**config.mk**
```make
export PLATFORM = ihp-sg13g2
export DESIGN_NAME = add_and_square_power_acc
export DESIGN_NICKNAME = d
export VERILOG_FILES = /design/src/rtl/add_and_square_power_acc.sv
export SDC_FILE = /design/constraint.sdc
export NUM_CORES = 1
export LEC_CHECK = 0
export ABC_AREA = 1
export BUFFER_PORTS_ARGS = -buffer_cell sg13g2_buf_4
export CAP_MARGIN = 40
export CELL_PAD_IN_SITES_DETAIL_PLACEMENT = 0
export CELL_PAD_IN_SITES_GLOBAL_PLACEMENT = 2
export CORE_ASPECT_RATIO = 0.6
export CORE_MARGIN = 25
export CORE_UTILIZATION = 32
export DETAILED_ROUTE_END_ITERATION = 6
export PLACE_DENSITY = 0.8
export SLEW_MARGIN = 0
export SYNTH_ARGS = -nofsm -noshare
export SYNTH_HDL_FRONTEND = slang
export SYNTH_SLANG_ARGS = --single-unit
```
**constraint.sdc**
```tcl
create_clock -name clk -period 2.4 [get_ports clk]
set_input_delay 0.12 -clock clk [delete_from_list [all_inputs] [get_ports clk]]
set_output_delay 0.12 -clock clk [all_outputs]
set_load 0.01 [all_outputs]
```
**src/rtl/add_and_square_power_acc.sv**
```systemverilog
// Beam power block: per-sample channel sum, centring and exact squaring,
// an adder tree across the demuxed samples, a windowed power accumulator and a threshold trigger.
module add_and_square_power_acc #(
    parameter  int DEMUX    = 16,
    parameter  int NBITS    = 3,
    parameter  int NCHAN    = 3,
    parameter  int ACC_LEN  = 8,
    localparam int DMAX     = NCHAN * ((1 << NBITS) - 1),
    localparam int SBITS    = $clog2(DMAX + 1),
    localparam int SQBITS   = 2 * SBITS,
    localparam int TREEBITS = SQBITS + $clog2(DEMUX),
    localparam int ACCBITS  = TREEBITS + $clog2(ACC_LEN + 1)
) (
    input  logic                           clk,
    input  logic                           rst_n,
    input  logic                           clear,
    input  logic                           in_valid,
    input  logic [NCHAN*DEMUX*NBITS-1:0]   samples,
    input  logic [ACCBITS-1:0]             threshold,
    output logic [DEMUX*SQBITS-1:0]        sq_out,
    output logic                           sq_valid,
    output logic [ACCBITS-1:0]             power_out,
    output logic                           power_valid,
    output logic                           trig
);

    localparam int              CNTBITS = (ACC_LEN > 1) ? $clog2(ACC_LEN) : 1;
    localparam logic [SBITS:0]  DMAX_W  = (SBITS + 1)'(DMAX);
    localparam logic [CNTBITS-1:0] LAST_CNT = CNTBITS'(ACC_LEN - 1);

    logic [SBITS-1:0]    s_next  [DEMUX];
    logic [SBITS-1:0]    s_q     [DEMUX];
    logic [SQBITS-1:0]   sq_next [DEMUX];
    logic [SQBITS-1:0]   sq_q    [DEMUX];
    logic [SBITS:0]      two_s;
    logic [SBITS:0]      mag;
    logic [TREEBITS-1:0] tree_next;
    logic [TREEBITS-1:0] tree_q;
    logic                v1, v2, v3;
    logic [ACCBITS-1:0]  acc;
    logic [ACCBITS-1:0]  acc_sum;
    logic [CNTBITS-1:0]  cnt;

    always_comb begin
        for (int i = 0; i < DEMUX; i++) begin
            s_next[i] = '0;
            for (int c = 0; c < NCHAN; c++) begin
                s_next[i] = s_next[i] + SBITS'(samples[((c * DEMUX) + i) * NBITS +: NBITS]);
            end
        end
    end

    // |2s - DMAX| is at most DMAX, so squaring the magnitude in SQBITS is exact.
    always_comb begin
        two_s = '0;
        mag   = '0;
        for (int i = 0; i < DEMUX; i++) begin
            two_s      = {s_q[i], 1'b0};
            mag        = (two_s >= DMAX_W) ? (two_s - DMAX_W) : (DMAX_W - two_s);
            sq_next[i] = SQBITS'(mag) * SQBITS'(mag);
        end
    end

    always_comb begin
        tree_next = '0;
        for (int i = 0; i < DEMUX; i++) begin
            tree_next = tree_next + TREEBITS'(sq_q[i]);
        end
    end

    always_comb begin
        for (int i = 0; i < DEMUX; i++) begin
            sq_out[i*SQBITS +: SQBITS] = sq_q[i];
        end
    end

    assign sq_valid = v2;
    assign acc_sum  = acc + ACCBITS'(tree_q);

    // Data registers load only behind a valid bit, so bubbles and clear leave them holding.
    always_ff @(posedge clk or negedge rst_n) begin
        if (!rst_n) begin
            v1     <= 1'b0;
            v2     <= 1'b0;
            v3     <= 1'b0;
            tree_q <= '0;
            // NOTE: the per-sample arrays are plain registers, not RAM, so they are reset like any other flop.
            for (int i = 0; i < DEMUX; i++) begin
                s_q[i]  <= '0;
                sq_q[i] <= '0;
            end
        end else if (clear) begin
            v1 <= 1'b0;
            v2 <= 1'b0;
            v3 <= 1'b0;
        end else begin
            v1 <= in_valid;
            v2 <= v1;
            v3 <= v2;
            for (int i = 0; i < DEMUX; i++) begin
                if (in_valid) s_q[i]  <= s_next[i];
                if (v1)       sq_q[i] <= sq_next[i];
            end
            if (v2) tree_q <= tree_next;
        end
    end

    always_ff @(posedge clk or negedge rst_n) begin
        if (!rst_n) begin
            acc         <= '0;
            cnt         <= '0;
            power_out   <= '0;
            power_valid <= 1'b0;
            trig        <= 1'b0;
        end else begin
            power_valid <= 1'b0;
            trig        <= 1'b0;
            if (clear) begin
                acc <= '0;
                cnt <= '0;
            end else if (v3) begin
                if (cnt == LAST_CNT) begin
                    power_out   <= acc_sum;
                    power_valid <= 1'b1;
                    trig        <= (acc_sum > threshold);
                    acc         <= '0;
                    cnt         <= '0;
                end else begin
                    acc <= acc_sum;
                    cnt <= cnt + 1'b1;
                end
            end
        end
    end

endmodule

```
[After elaboration in Yosys (flattened, before gate mapping)]
Index checks and enable logic that the tools add are counted.
Word-level totals
  flip-flop bits (word level): 298
  latch bits: 0
  memory bits (read-only): 0
  output and inout port bits: 181
  word-level logic and storage cells: 193
  memories kept: 0
  input port bits: 166
  memory bits (writable): 0
Operators by class
  equal/unequal tests: 1
  order comparisons: 17
  shift-type cells: 0
  mux-type cells: 31
  divide/modulo/power cells: 0
  bitwise logic cells: 1
  reduce and logical (&&, ||, !) cells: 5
  add/subtract/negate cells: 81
  $mul: 16
Operators by type and width (count)
  $mul A6 B6 Y10: 16
  $add A14 B10 Y14: 11
  $ge A6 B5 Y1 const B: 16
  $mux W6: 16
  $sub A5 B6 Y6 const A: 16
  $sub A6 B5 Y6 const B: 16
  $add A4 B3 Y5: 16
  $add A3 B3 Y4: 16
  $mux W18: 3
  $add A18 B14 Y18: 1
  $gt A18 B18 Y1: 1
  $add A13 B10 Y14: 1
  $add A12 B10 Y13: 1
  $add A11 B10 Y12: 1
  $add A10 B10 Y11: 1
  $mux W1: 9
  $mux W3: 3
  $reduce_and A2 Y1: 3
  $add A3 B1 Y3 const B: 1
  $eq A3 B3 Y1 const B: 1
  $reduce_and A3 Y1: 1
  $reduce_bool A2 Y1: 1
  $not A1 Y1: 1

[Logic depth before layout (Yosys ltp)]
Gate-level depths: netlist (run 1).
  depth after elaboration: 15
  mapped depth: 39
  depth with buffers taken out: 38

[Worst setup path after synthesis (run 1)]
No wires, ideal clock.
  path type: reg-to-reg
  start point: register sq_q, in the netlist sq_out[6]
  end point: register tree_q[12]
  stages on the path, launching flop included: 25
  path slack: -220 ps
  required time: 2283 ps
  arrival time: 2503 ps
  period minus slack after synthesis: 2620 ps
  path through: dfrbpq_1 > buf_8 > inv_2 > nand2_2 > nand3_1 > nand3_1 > nand3_1 > and2_2 > xnor2_1 > xor2_1 > xor2_1 > xor2_1 > xor2_1 > xnor2_1 > xnor2_1 > xnor2_1 > nand2b_2 > nand3_1 > nand2_2 > nand3_1 > nand2_2 > nand2_2 > nand3_1 > nand3_1 > nand2_2
Between the ends
  cells in the longest elaborated chain, start to end: 15
Ends and longest elaborated chain
  start: declaration: line 34  | logic [SQBITS-1:0] sq_q [DEMUX];
  start signal: indexed assignment: line 102  | if (v1) sq_q[i] <= sq_next[i];
  $add A10 B10 Y11: line 67  | tree_next = tree_next + TREEBITS'(sq_q[i]);
  $add A11 B10 Y12: line 67
  $add A12 B10 Y13: line 67
  $add A13 B10 Y14: line 67
  $add A14 B10 Y14 (11 in a row): line 67
  end signal: assignment: line 104  | if (v2) tree_q <= tree_next;
  end: declaration: line 38  | logic [TREEBITS-1:0] tree_q;
No other way between the ends.
A chain may end at the register's enable or synchronous reset.

[Worst setup path after layout (run 1)]
  start point: register sq_q, in the netlist sq_out[18]
  end point: register tree_q[12]
The elaborated chain is that of the path after synthesis.

==> summary.txt, run 1 <==
Outcome
  – Outcome: complete, but fails checks
  – Failing checks: negative setup slack

Detailed routing
  – Metal4 routed WL: roughly 1300 um
  – Detail Route Metal3 WL: 42070 um
  – First DRT Iteration DRCs: ~750
  – DRC: 0
  – Vias post-DR: 19690
  – Max layer used: Metal5
  – Post-route antenna net violation count: 0
  – DR vias/cell: around 5.4
  – DRT Pass-1 Iters: 5
  – Final WL: between 90000 and 100000 um
  – Wire per inst: 25.09 um
  – DRT Metal2 WL: 47620 um

Global route
  – GR Util All Layers: 0.07775
  – Grt ovf: 0
  – Vias in the first global route: 20240
  – First-pass GRT wire length: 135600 um
  – Initial antenna violation count: 0
  – Largest net degree at the start of global routing: 9

Clock tree
  – CTS sink cnt: 244
  – Clock transition at path regs: 0.03 ns
  – Htree depth: 3
  – CTS buffer count: 40
  – CTS root buffer: buf_16
  – CTS tree: built
  – Worst-Skew Late Latency: 0.27 ns
  – CTS Buffer Depth: 3

STA
  – Slew @ Worst Pin: 0.4242 ns
  – Worst hold slack: 0.06637 ns
  – Setup Skew: 0.01070 ns
  – Finish-stage setup viols: 7
  – Pins over their fanout limit: 0
  – Final WS setup: -0.4747 ns
  – Fin crit period: roughly 2.9 ns
  – Max Clk Rate: around 0.35 GHz
  – Tcrit/Tclk final: 1.198
  – Final hold violation count: 0
  – RSZ-0062 raised after global routing: true
  – Slew margin rel.: 0.8308
  – Slew Viols, Final: 0

Setup path
  – R2R depth: 24
  – Max FO, Critical Path: 2
  – Setup crit end kind: flop
  – Worst path arrival time: 3.02 ns
  – Required @ worst endpoint: around 2.6 ns
  – Crit path kind: reg2reg
  – Worst setup SP type: flop

Floorplanning
  – Rows: 67
  – Die ar.: approximately 150000 sq um
  – Die width: 480.1 um
  – IO Pins: between 300 and 400
  – Area of the core: around 110000 sq um
  – Die Y: 308.1 um
  – Initial core utilization: 0.3265
  – Well Taps: 0

Yosys
  – Area fraction in compound gates after synthesis: 0.1669
  – Prevailing post-synth register cell: dfrbpq_1
  – Largest family of logic cells by synthesized area: simple AND/OR/NAND/NOR gates
  – Sequential fraction of the synthesis area: 0.3365
  – XOR/XNOR share of the synthesized area: 0.1659
  – Synth warnings: 1
  – Mapped cell area: 35520 sq um
  – FF+latch count, synth: 244
  – Simple-Gate Fraction of Synth Area: 0.2279
  – Synthesized instance count: 2869
  – Syn_area_per_cell: approximately 12 sq um
  – Mux cell area share after synthesis: 0.002554
  – Cell variety after synth: 34

Layout
  – Final nets: 3794
  – Non-filler instance count after layout: 3628
  – Most frequent cells in the layout: 475 x buf_1, 417 x inv_1, 342 x nand2_1
  – Post-layout util: 0.4155
  – Area growth syn-to-layout: 27.28%
  – Ratio of cells with drive above 1 in the final layout: 0.1455
  – Ant. Diodes: 0
  – Commonest non-fill, non-tap cell in the layout: buf_1

Placement
  – Hpwl dp: 77130 um
  – PortBufs: 310
  – GPL Wtd Cong: 0.5283
  – Cells after DPL: 3529

Hold path
  – Hold WC Path Type: in2reg
  – WHS Path Cells: 3

Run
  – Max-Cap Viols: 0
## sequential cells by signal, indices dropped and copies added, names as in the netlist
name and flops:
s_q 80, sq_valid 1, power_out 16, acc 16
cnt 3, v1 1, trig 1, sq_out 113
tree_q 11, power_valid 1, v3 1
## synthesized netlist by cell type (2+ instances only)
master | instances | area share
nor2b_1 | 55 | 0.014
nor2_1 | 309 | 0.063
a22oi_1 | 71 | 0.022
dfrbpq_1 | 244 | 0.34
and2_1 | 49 | 0.013
o21ai_1 | 225 | 0.057
mux2_1 | 5 | 0.0026
a221oi_1 | 10 | 0.0041
inv_2 | 3 | 0.00061
a21oi_1 | 283 | 0.072
inv_1 | 418 | 0.064
nand3b_1 | 3 | 0.0011
a21o_1 | 26 | 0.0093
and2_2 | 3 | 0.00092
nand2b_2 | 8 | 0.0033
nor3_1 | 16 | 0.0041
buf_2 | 4 | 0.0010
buf_1 | 149 | 0.030
nand3_1 | 81 | 0.021
nor2b_2 | 2 | 0.00072
a21oi_2 | 5 | 0.0020
xor2_1 | 136 | 0.056
nor4_1 | 2 | 0.00061
or2_1 | 26 | 0.0066
nand2b_1 | 56 | 0.014
nand2_1 | 366 | 0.075
nand2_2 | 33 | 0.010
xnor2_1 | 270 | 0.11
buf_8 | 4 | 0.0027
buf_4 | 3 | 0.0012
## critical path, stage by stage, from the launching register on
cell and delay [ns]:
dfrbpq_2 0.19, buf_2 0.09, inv_1 0.06, o21ai_1 0.18, xor2_1 0.18, xnor2_1 0.13, xnor2_1 0.14, xor2_1 0.17
xnor2_1 0.17, xor2_1 0.19, buf_1 0.10, buf_1 0.07, nor2b_1 0.12, nor2_2 0.06, xnor2_1 0.12, xnor2_1 0.16
or2_2 0.13, and2_2 0.10, nand3_1 0.10, nand2_2 0.05, nand2_2 0.06, nand2_2 0.04, nand2_2 0.05, nand3_1 0.06
nand2_2 0.05
## repair_timing
item,in CTS,in global routing
hold buffers,0,0
pin swaps,27,78
resized for setup,15,51
setup buffers,28,36
setup endpoints to repair,8,20
## cell families after synthesis
logic type,count (synthesis)
AO/OA/AOI/OAI,620
other,1
flip-flops,244
XOR/XNOR,406
buffers and inverters,581
AND/OR/NAND/NOR,1012
multiplexers,5
## path summary, 6_finish.rpt
kind	from	to	slack (ns)
min in group asynchronous	rst_n	s_q[29]	0.09
max in group asynchronous	rst_n	power_out[5]	1.49
worst max-delay path	sq_out[18]	tree_q[12]	-0.47
worst max register to register	sq_out[18]	tree_q[12]	-0.47
worst min-delay path	samples[102]	s_q[65]	0.07
worst min register to register	acc[2]	acc[2]	0.28
## through the flow
step	area [sq um]	setup TNS, ns	setup slack [ns]
floorplan	35770	-0.5492	-0.1882
global placement	42690	-2.201	-0.4188
detailed placement	42690	-2.425	-0.4523
CTS	44790	-2.508	-0.4366
global route	45210	-5.128	-0.7480
finish	45210	-2.643	-0.4747
## area by class of cell
| class | count | area (sq um) |
|---|---|---|
| Clock inverter | 1 | 10.89 |
| Fill cell | 6924 | 63590 |
| Tie cell | 34 | 246.8 |
| Clock buffer | 41 | 1860 |
| Sequential cell | 244 | 11990 |
| Multi-Input combinational cell | 2043 | 20180 |
| Inverter | 421 | 2299 |
| Timing Repair Buffer | 844 | 8626 |
## routing by layer
layer / vias up / GRT usage
Metal4: 2 / 0.0002278
Metal5: - / 0
Metal1: 10650 / -
Metal2: 8780 / 0.1803
Metal3: 262 / 0.1347
Power of run 1 is left out: the tool's default activity adds up to more than one toggle a clock period on the data nets, which glitch-free logic cannot reach.
==> inputs of run 2 (changes only) <==
--- a/config.mk
+++ b/config.mk
@@ -15,6 +15,7 @@
 export CORE_UTILIZATION = 32
 export DETAILED_ROUTE_END_ITERATION = 6
 export PLACE_DENSITY = 0.8
+export RECOVER_POWER = 50
 export SLEW_MARGIN = 0
 export SYNTH_ARGS = -nofsm -noshare
 export SYNTH_HDL_FRONTEND = slang
==> summary.txt, run 2 (same netlist as run 1, synthesis figures left out) <==
Placement
  – PortBufs: 310 (unchanged)
  – Hpwl dp: 77130 um (unchanged)
  – Dpl ws: -0.4523 ns (unchanged)
  – GPL Wtd Cong: 0.5283 (unchanged)
  – Placed instance area: 42690 sq um (unchanged)

Setup path
  – Cell chain of the critical path: buf_2 -> inv_1 -> o21ai_1 -> xor2_1 -> xnor2_1 -> xnor2_1 -> xor2_1 -> xnor2_1 -> xor2_1 -> buf_1 -> buf_1 -> nor2b_1 -> nor2_2 -> xnor2_1 -> xnor2_1 -> or2_2 -> and2_2 -> nand3_1 -> nand2_2 -> nand2_2 -> nand2_2 -> nand2_2 -> nand3_1 -> nand2_2 (unchanged)
  – Reg2reg setup slack: -0.45 ns (was -0.47 ns)
  – Crit path buf inv count: 4 (unchanged)
  – R2r endpoint: tree_q[12] (unchanged)
  – Worst path arrival time: 3.00 ns (was 3.02 ns)
  – Crit path kind: reg2reg (unchanged)
  – Kind of cell adding the most delay to the critical path: XOR/XNOR gates (unchanged)
  – Max FO, Critical Path: 2 (unchanged)
  – Worst setup SP type: flop (unchanged)
  – Required @ worst endpoint: 2.55 ns (about the same)
  – Reg2reg start: sq_out[18] (unchanged)
  – Slowest cell on the critical path: dfrbpq_2 (unchanged)
  – CP peak stage delay: 0.19 ns (about the same)
  – R2R depth: 24 (unchanged)
  – Setup crit end kind: flop (unchanged)

STA
  – Final WS setup: -0.4514 ns (was -0.4747 ns)
  – Slew Viols, Final: 0 (unchanged)
  – Slew margin rel.: 0.8316 (was 0.8308)
  – Slew @ Worst Pin: 0.4223 ns (was 0.4242 ns)
  – Pins over their fanout limit: 0 (unchanged)
  – Finish-stage setup viols: 7 (unchanged)
  – Final hold violation count: 0 (unchanged)
  – Setup Skew: 0.01004 ns (was 0.01070 ns)
  – RSZ-0062 raised after global routing: true (unchanged)
  – Final setup TNS: -2.532 ns (was -2.643 ns)
  – Worst hold slack: 0.06682 ns (was 0.06637 ns)
  – Fin crit period: 2.851 ns (was 2.875 ns)
  – Tcrit/Tclk final: 1.188 (was 1.198)
  – Max Clk Rate: 0.3507 GHz (was 0.3479 GHz)

Outcome
  – Failing checks: negative setup slack (unchanged)
  – Outcome: complete, but fails checks (unchanged)

Layout
  – Ratio of cells with drive above 1 in the final layout: 0.1185 (was 0.1455)
  – Most frequent cells in the layout: 560 x buf_1, 417 x inv_1, 342 x nand2_1 (was 475 x buf_1, 417 x inv_1, 342 x nand2_1)
  – Area growth syn-to-layout: 25.60% (was 27.28%)
  – Reg area: 11990 sq um (unchanged)
  – Final nets: 3794 (unchanged)
  – Post-route cell area: 44610 sq um (was 45210 sq um)
  – Commonest non-fill, non-tap cell in the layout: buf_1 (unchanged)
  – Max reg flops: 113 (unchanged)
  – Ant. Diodes: 0 (unchanged)
  – Area occupied by multi-input gates: 20180 sq um (unchanged)
  – Filler Cells Inserted: 6985 (was 6924)

Clock tree
  – CTS root buffer: buf_16 (unchanged)
  – Clock transition at path regs: 0.03 ns (about the same)
  – Hold Buf Count CTS: 0 (unchanged)
  – CTS tree: built (unchanged)
  – CTS sink cnt: 244 (unchanged)
  – Worst-Skew Late Latency: 0.27 ns (about the same)
  – CTS Buffer Depth: 3 (unchanged)
  – CTS buffer count: 40 (unchanged)
  – Htree depth: 3 (unchanged)

Detailed routing
  – DR vias/cell: 5.426 (was 5.428)
  – Final WL: 91100 um (was 91030 um)
  – DRT Pass-1 Iters: 5 (unchanged)
  – Vias post-DR: 19690 (about the same)
  – First DRT Iteration DRCs: 774 (was 746)
  – DRC: 0 (unchanged)
  – Post-route antenna net violation count: 0 (unchanged)
  – Wire per inst: 25.11 um (was 25.09 um)

Floorplanning
  – Initial core utilization: 0.3265 (unchanged)
  – IO Pins: 347 (unchanged)
  – Well Taps: 0 (unchanged)
  – Die width: 480.1 um (unchanged)
  – Die Y: 308.1 um (unchanged)
  – Area of the core: 108800 sq um (unchanged)
  – Die ar.: 147900 sq um (unchanged)
  – Rows: 67 (unchanged)

Run
  – Max-Cap Viols: 0 (unchanged)

Hold path
  – Worst Hold End: s_q[65] (unchanged)
  – Hold WC Path Type: in2reg (unchanged)
  – Hold Crit Start: samples[102] (unchanged)
  – WHS Path Cells: 3 (unchanged)

Global route
  – Largest net degree at the start of global routing: 9 (unchanged)
  – Initial antenna violation count: 0 (unchanged)
  – Vias in the first global route: 20240 (unchanged)
  – Grt ovf: 0 (unchanged)
  – First-pass GRT wire length: 135600 um (unchanged)
  – GR Util All Layers: 0.07775 (unchanged)
==> run 2: cell count changes in the layout (fill, tap and decap cells not counted) <==
cell	before	now
dlygate4sd2_1	0	13
buf_1	475	560
buf_8	8	6
buf_2	46	39
buf_4	315	226
==> run 2: layer usage <==
| layer | vias up | part of all wire | wire (um) | track usage |
|---|---|---|---|---|
| Metal1 | 10650 | - | - | - |
| Metal2 | 8778 | 0.52 | 47640 | 0.1803 |
| Metal3 | 259 | 0.46 | 42080 | 0.1347 |
| Metal4 | 0 | 0.015 | 1377 | 0.0002278 |
| Metal5 | - | 0 | 0 | 0 |
==> run 2: repair_timing <==
item	4_1_cts	5_1_grt
setup buffers	28	36
endpoints found under the setup margin	8	20
resized for setup	15	51
pin swaps	27	78
==> run 2: worst max-delay path by stage <==
stage,startpoint,endpoint,depth (start not counted)
after detailed placement,sq_out[7],tree_q[12],26
after CTS,sq_out[18],tree_q[12],22
final,sq_out[18],tree_q[12],24
after global routing,sq_out[3],tree_q[12],27
after floorplan,sq_out[6],tree_q[12],24
after global placement,sq_out[19],tree_q[12],22
==> run 2: stage by stage <==
stage	std cells	utilization
after global routing	3628	0.4100
after detailed placement	3529	0.3923
after floorplan	2902	-
final	3628	0.4100
after global placement	3529	0.3923
after CTS	3597	0.4117
==> run 2: area by class of cell <==
cell class,instances,share of cell area
tie,34,0.005531
timing repair buffer,844,0.1800
sequential,244,0.2687
multi-input combinational,2043,0.4523
inverter,421,0.05153
clock inverter,1,0.0002440
clock buffer,41,0.04169
==> run 2: tightest hold or removal path: stages <==
cell and delay, ns:
buf_4 0.06, xnor2_1 0.07, a21oi_1 0.05
Power of run 2 is left out for the same reason.
==> inputs of run 3 (changes only) <==
--- a/config.mk
+++ b/config.mk
@@ -5,14 +5,13 @@
 export SDC_FILE = /design/constraint.sdc
 export NUM_CORES = 1
 export LEC_CHECK = 0
-export ABC_AREA = 1
 export BUFFER_PORTS_ARGS = -buffer_cell sg13g2_buf_4
 export CAP_MARGIN = 40
 export CELL_PAD_IN_SITES_DETAIL_PLACEMENT = 0
 export CELL_PAD_IN_SITES_GLOBAL_PLACEMENT = 2
 export CORE_ASPECT_RATIO = 0.6
 export CORE_MARGIN = 25
-export CORE_UTILIZATION = 32
+export CORE_UTILIZATION = 33
 export DETAILED_ROUTE_END_ITERATION = 6
 export PLACE_DENSITY = 0.8
 export RECOVER_POWER = 50
==> summary.txt, run 3 <==
STA
  – Finish-stage setup viols: 8 (was 7)
  – Worst hold slack: 0.07318 ns (was 0.06682 ns)
  – Final WS setup: -0.4700 ns (was -0.4514 ns)
  – Slew Viols, Final: 0 (unchanged)
  – Fin crit period: 2.870 ns (was 2.851 ns)
  – Final hold violation count: 0 (unchanged)
  – Max Clk Rate: 0.3484 GHz (was 0.3507 GHz)
  – Pins over their fanout limit: 0 (unchanged)
  – Slew margin rel.: 0.8365 (was 0.8316)
  – Final setup TNS: -2.392 ns (was -2.532 ns)
  – RSZ-0062 raised after global routing: true (unchanged)
  – Tcrit/Tclk final: 1.196 (was 1.188)
  – Slew @ Worst Pin: 0.4100 ns (was 0.4223 ns)
  – Setup Skew: 0.006570 ns (was 0.01004 ns)

Clock tree
  – CTS buffer count: 40 (unchanged)
  – Htree depth: 3 (unchanged)
  – CTS sink cnt: 244 (unchanged)
  – CTS root buffer: buf_16 (unchanged)
  – Clock transition at path regs: 0.03 ns (about the same)
  – Worst-Skew Late Latency: 0.27 ns (about the same)
  – CTS tree: built (unchanged)
  – CTS Buffer Depth: 3 (unchanged)

Yosys
  – Prevailing post-synth register cell: dfrbpq_1 (unchanged)
  – FF+latch count, synth: 244 (unchanged)
  – Top post-synthesis cells by count: 461 x o21ai_1, 385 x nand2_1, 344 x xnor2_1 (was 418 x inv_1, 366 x nand2_1, 309 x nor2_1)
  – Mapped cell area: 36530 sq um (was 35520 sq um)
  – Cell variety after synth: 32 (was 34)
  – Cell with the most instances after synthesis: o21ai_1 (was inv_1)
  – Synthesized instance count: 2812 (was 2869)
  – Top cells by area, synth: dfrbpq_1 33%, xnor2_1 14%, o21ai_1 11% (was dfrbpq_1 34%, xnor2_1 11%, nand2_1 7.5%)
  – Synth area leader: dfrbpq_1 (unchanged)
  – Top cell type's share of synthesized area: 0.3272 (was 0.3365)
  – Sequential fraction of the synthesis area: 0.3272 (was 0.3365)
  – Syn_area_per_cell: 12.99 sq um (was 12.38 sq um)
  – Synth warnings: 1 (unchanged)

Global route
  – First-pass GRT wire length: 139200 um (was 135600 um)
  – Grt ovf: 0 (unchanged)
  – Initial antenna violation count: 1 (was 0)
  – GR Util All Layers: 0.07971 (was 0.07775)
  – Vias in the first global route: 20120 (was 20240)
  – Largest net degree at the start of global routing: 9 (unchanged)

Layout
  – Ant. Diodes: 0 (unchanged)
  – Commonest non-fill, non-tap cell in the layout: buf_1 (unchanged)
  – Most frequent cells in the layout: 651 x buf_1, 461 x o21ai_1, 381 x nand2_1 (was 560 x buf_1, 417 x inv_1, 342 x nand2_1)
  – Ratio of cells with drive above 1 in the final layout: 0.1125 (was 0.1185)
  – Non-filler instance count after layout: 3477 (was 3628)
  – Final nets: 3643 (was 3794)
  – Area growth syn-to-layout: 22.73% (was 25.60%)
  – Max reg flops: 113 (unchanged)

Detailed routing
  – DRC: 0 (unchanged)
  – DR vias/cell: 5.762 (was 5.426)
  – Detail Route Metal3 WL: 44620 um (was 42080 um)
  – DRT Pass-1 Iters: 7 (was 5)
  – DRT Metal2 WL: 47360 um (was 47640 um)
  – Wire per inst: 26.99 um (was 25.11 um)
  – First DRT Iteration DRCs: 899 (was 774)
  – Final WL: 93850 um (was 91100 um)
  – Max layer used: Metal4 (unchanged)
  – Metal4 routed WL: 1865 um (was 1377 um)
  – Post-route antenna net violation count: 0 (unchanged)
  – Vias post-DR: 20030 (was 19690)

Placement
  – Hpwl dp: 78890 um (was 77130 um)
  – Cells after DPL: 3330 (was 3529)
  – GPL Wtd Cong: 0.5267 (was 0.5283)
  – PortBufs: 310 (unchanged)

Setup path
  – Reg2reg start: sq_out[24] (was sq_out[18])
  – Crit. Startpoint: sq_out[24] (was sq_out[18])
  – Cell chain of the critical path: xnor2_1 -> xnor2_1 -> buf_2 -> buf_1 -> xnor2_1 -> xnor2_1 -> buf_2 -> buf_1 -> a221oi_1 -> nor3_1 -> or2_1 -> xnor2_1 -> xnor2_1 -> nand3_1 -> nand4_1 -> buf_4 -> o21ai_1 -> a221oi_1 -> mux2_1 -> a221oi_1 -> xor2_1 -> o21ai_1 (was buf_2 -> inv_1 -> o21ai_1 -> xor2_1 -> xnor2_1 -> xnor2_1 -> xor2_1 -> xnor2_1 -> xor2_1 -> buf_1 -> buf_1 -> nor2b_1 -> nor2_2 -> xnor2_1 -> xnor2_1 -> or2_2 -> and2_2 -> nand3_1 -> nand2_2 -> nand2_2 -> nand2_2 -> nand2_2 -> nand3_1 -> nand2_2)
  – Max FO, Critical Path: 5 (was 2)
  – CP endpoint: tree_q[10] (was tree_q[12])
  – Crit path kind: reg2reg (unchanged)
  – Worst setup SP type: flop (unchanged)
  – Crit path buf inv count: 5 (was 4)
  – Setup crit end kind: flop (unchanged)
  – Levels on crit path: 22 (was 24)
  – R2R depth: 22 (was 24)
  – Required @ worst endpoint: 2.54 ns (was 2.55 ns)
  – Slowest cell on the critical path: a221oi_1 (was dfrbpq_2)
  – Kind of cell adding the most delay to the critical path: XOR/XNOR gates (unchanged)
  – R2r endpoint: tree_q[10] (was tree_q[12])
  – Crit path top cell by count: xnor2_1
  – Reg2reg setup slack: -0.47 ns (was -0.45 ns)
  – CP peak stage delay: 0.22 ns (was 0.19 ns)
  – Worst path arrival time: 3.01 ns (was 3.00 ns)

Hold path
  – Hold WC Path Type: in2reg (unchanged)

Floorplanning
  – IO Pins: 347 (unchanged)
  – Die Y: 307.7 um (was 308.1 um)
  – Die ar.: 147600 sq um (was 147900 sq um)
  – Well Taps: 0 (unchanged)
  – Area of the core: 108600 sq um (was 108800 sq um)
  – Initial core utilization: 0.3365 (was 0.3265)
  – Rows: 67 (unchanged)
  – Die width: 479.5 um (was 480.1 um)

Outcome
  – Outcome: complete, but fails checks (unchanged)
  – Failing checks: negative setup slack (unchanged)

Run
  – Max-Cap Viols: 0 (unchanged)
## run 3: repair_timing
action	CTS	global route
hold endpoints to repair	3	0
endpoints found under the setup margin	12	14
hold buffers	1	0
setup buffers	73	41
pin swaps	61	81
gates resized for setup	34	31
## run 3: layer usage
metal | vias up | global-route usage
Metal3 | 347 | 0.1408
Metal2 | 9024 | 0.1810
Metal1 | 10660 | -
Metal5 | - | 0
Metal4 | 0 | 0.0005685
## run 3: worst min-delay path, stage by stage
cell and delay, ns:
buf_4 0.06, xnor2_1 0.07, o21ai_1 0.05
## run 3: final cells by class
class,instances,area [sq um]
Sequential cell,244,11990
Fill cell,6946,63720
Clock inverter,1,10.89
Tie cell,34,246.8
Clock buffer,41,1860
Inverter,95,518.9
Timing Repair Buffer,950,8854
Multi-Input combinational cell,2112,21360
## run 3: how the worst min path moves through the flow
stage	slack (ns)	cells past startpoint	from	endpoint
6_report	0.07	3	samples[24]	s_q[35]
2_1_floorplan	0.22	0	rst_n	acc[10]
5_1_grt	0.04	3	samples[12]	s_q[55]
4_1_cts	0.02	3	samples[24]	s_q[35]
3_5_place_dp	0.27	2	s_q[77]	s_q[77]
3_3_place_gp	0.27	2	s_q[77]	s_q[77]
## run 3: metrics by stage
stage / utilization / instance area (sq um) / setup slack (ns)
finish: 0.4130 / 44840 / -0.4700
global route: 0.4130 / 44840 / -0.7078
CTS: 0.4146 / 45010 / -0.3846
detailed placement: 0.3909 / 42440 / -0.5693
global placement: 0.3909 / 42440 / -0.5158
floorplan: - / 36810 / -0.3757
## run 3: kinds of logic after synthesis
family | share of synthesized area
xor gates and xnor gates | 0.1665
and+or+nand+nor | 0.2163
muxes | 0.007450
other | 0.0001987
AOI/OAI and AO/OA | 0.1898
DFF | 0.3272
buffers and inverters | 0.09253
Power of run 3 is left out for the same reason.
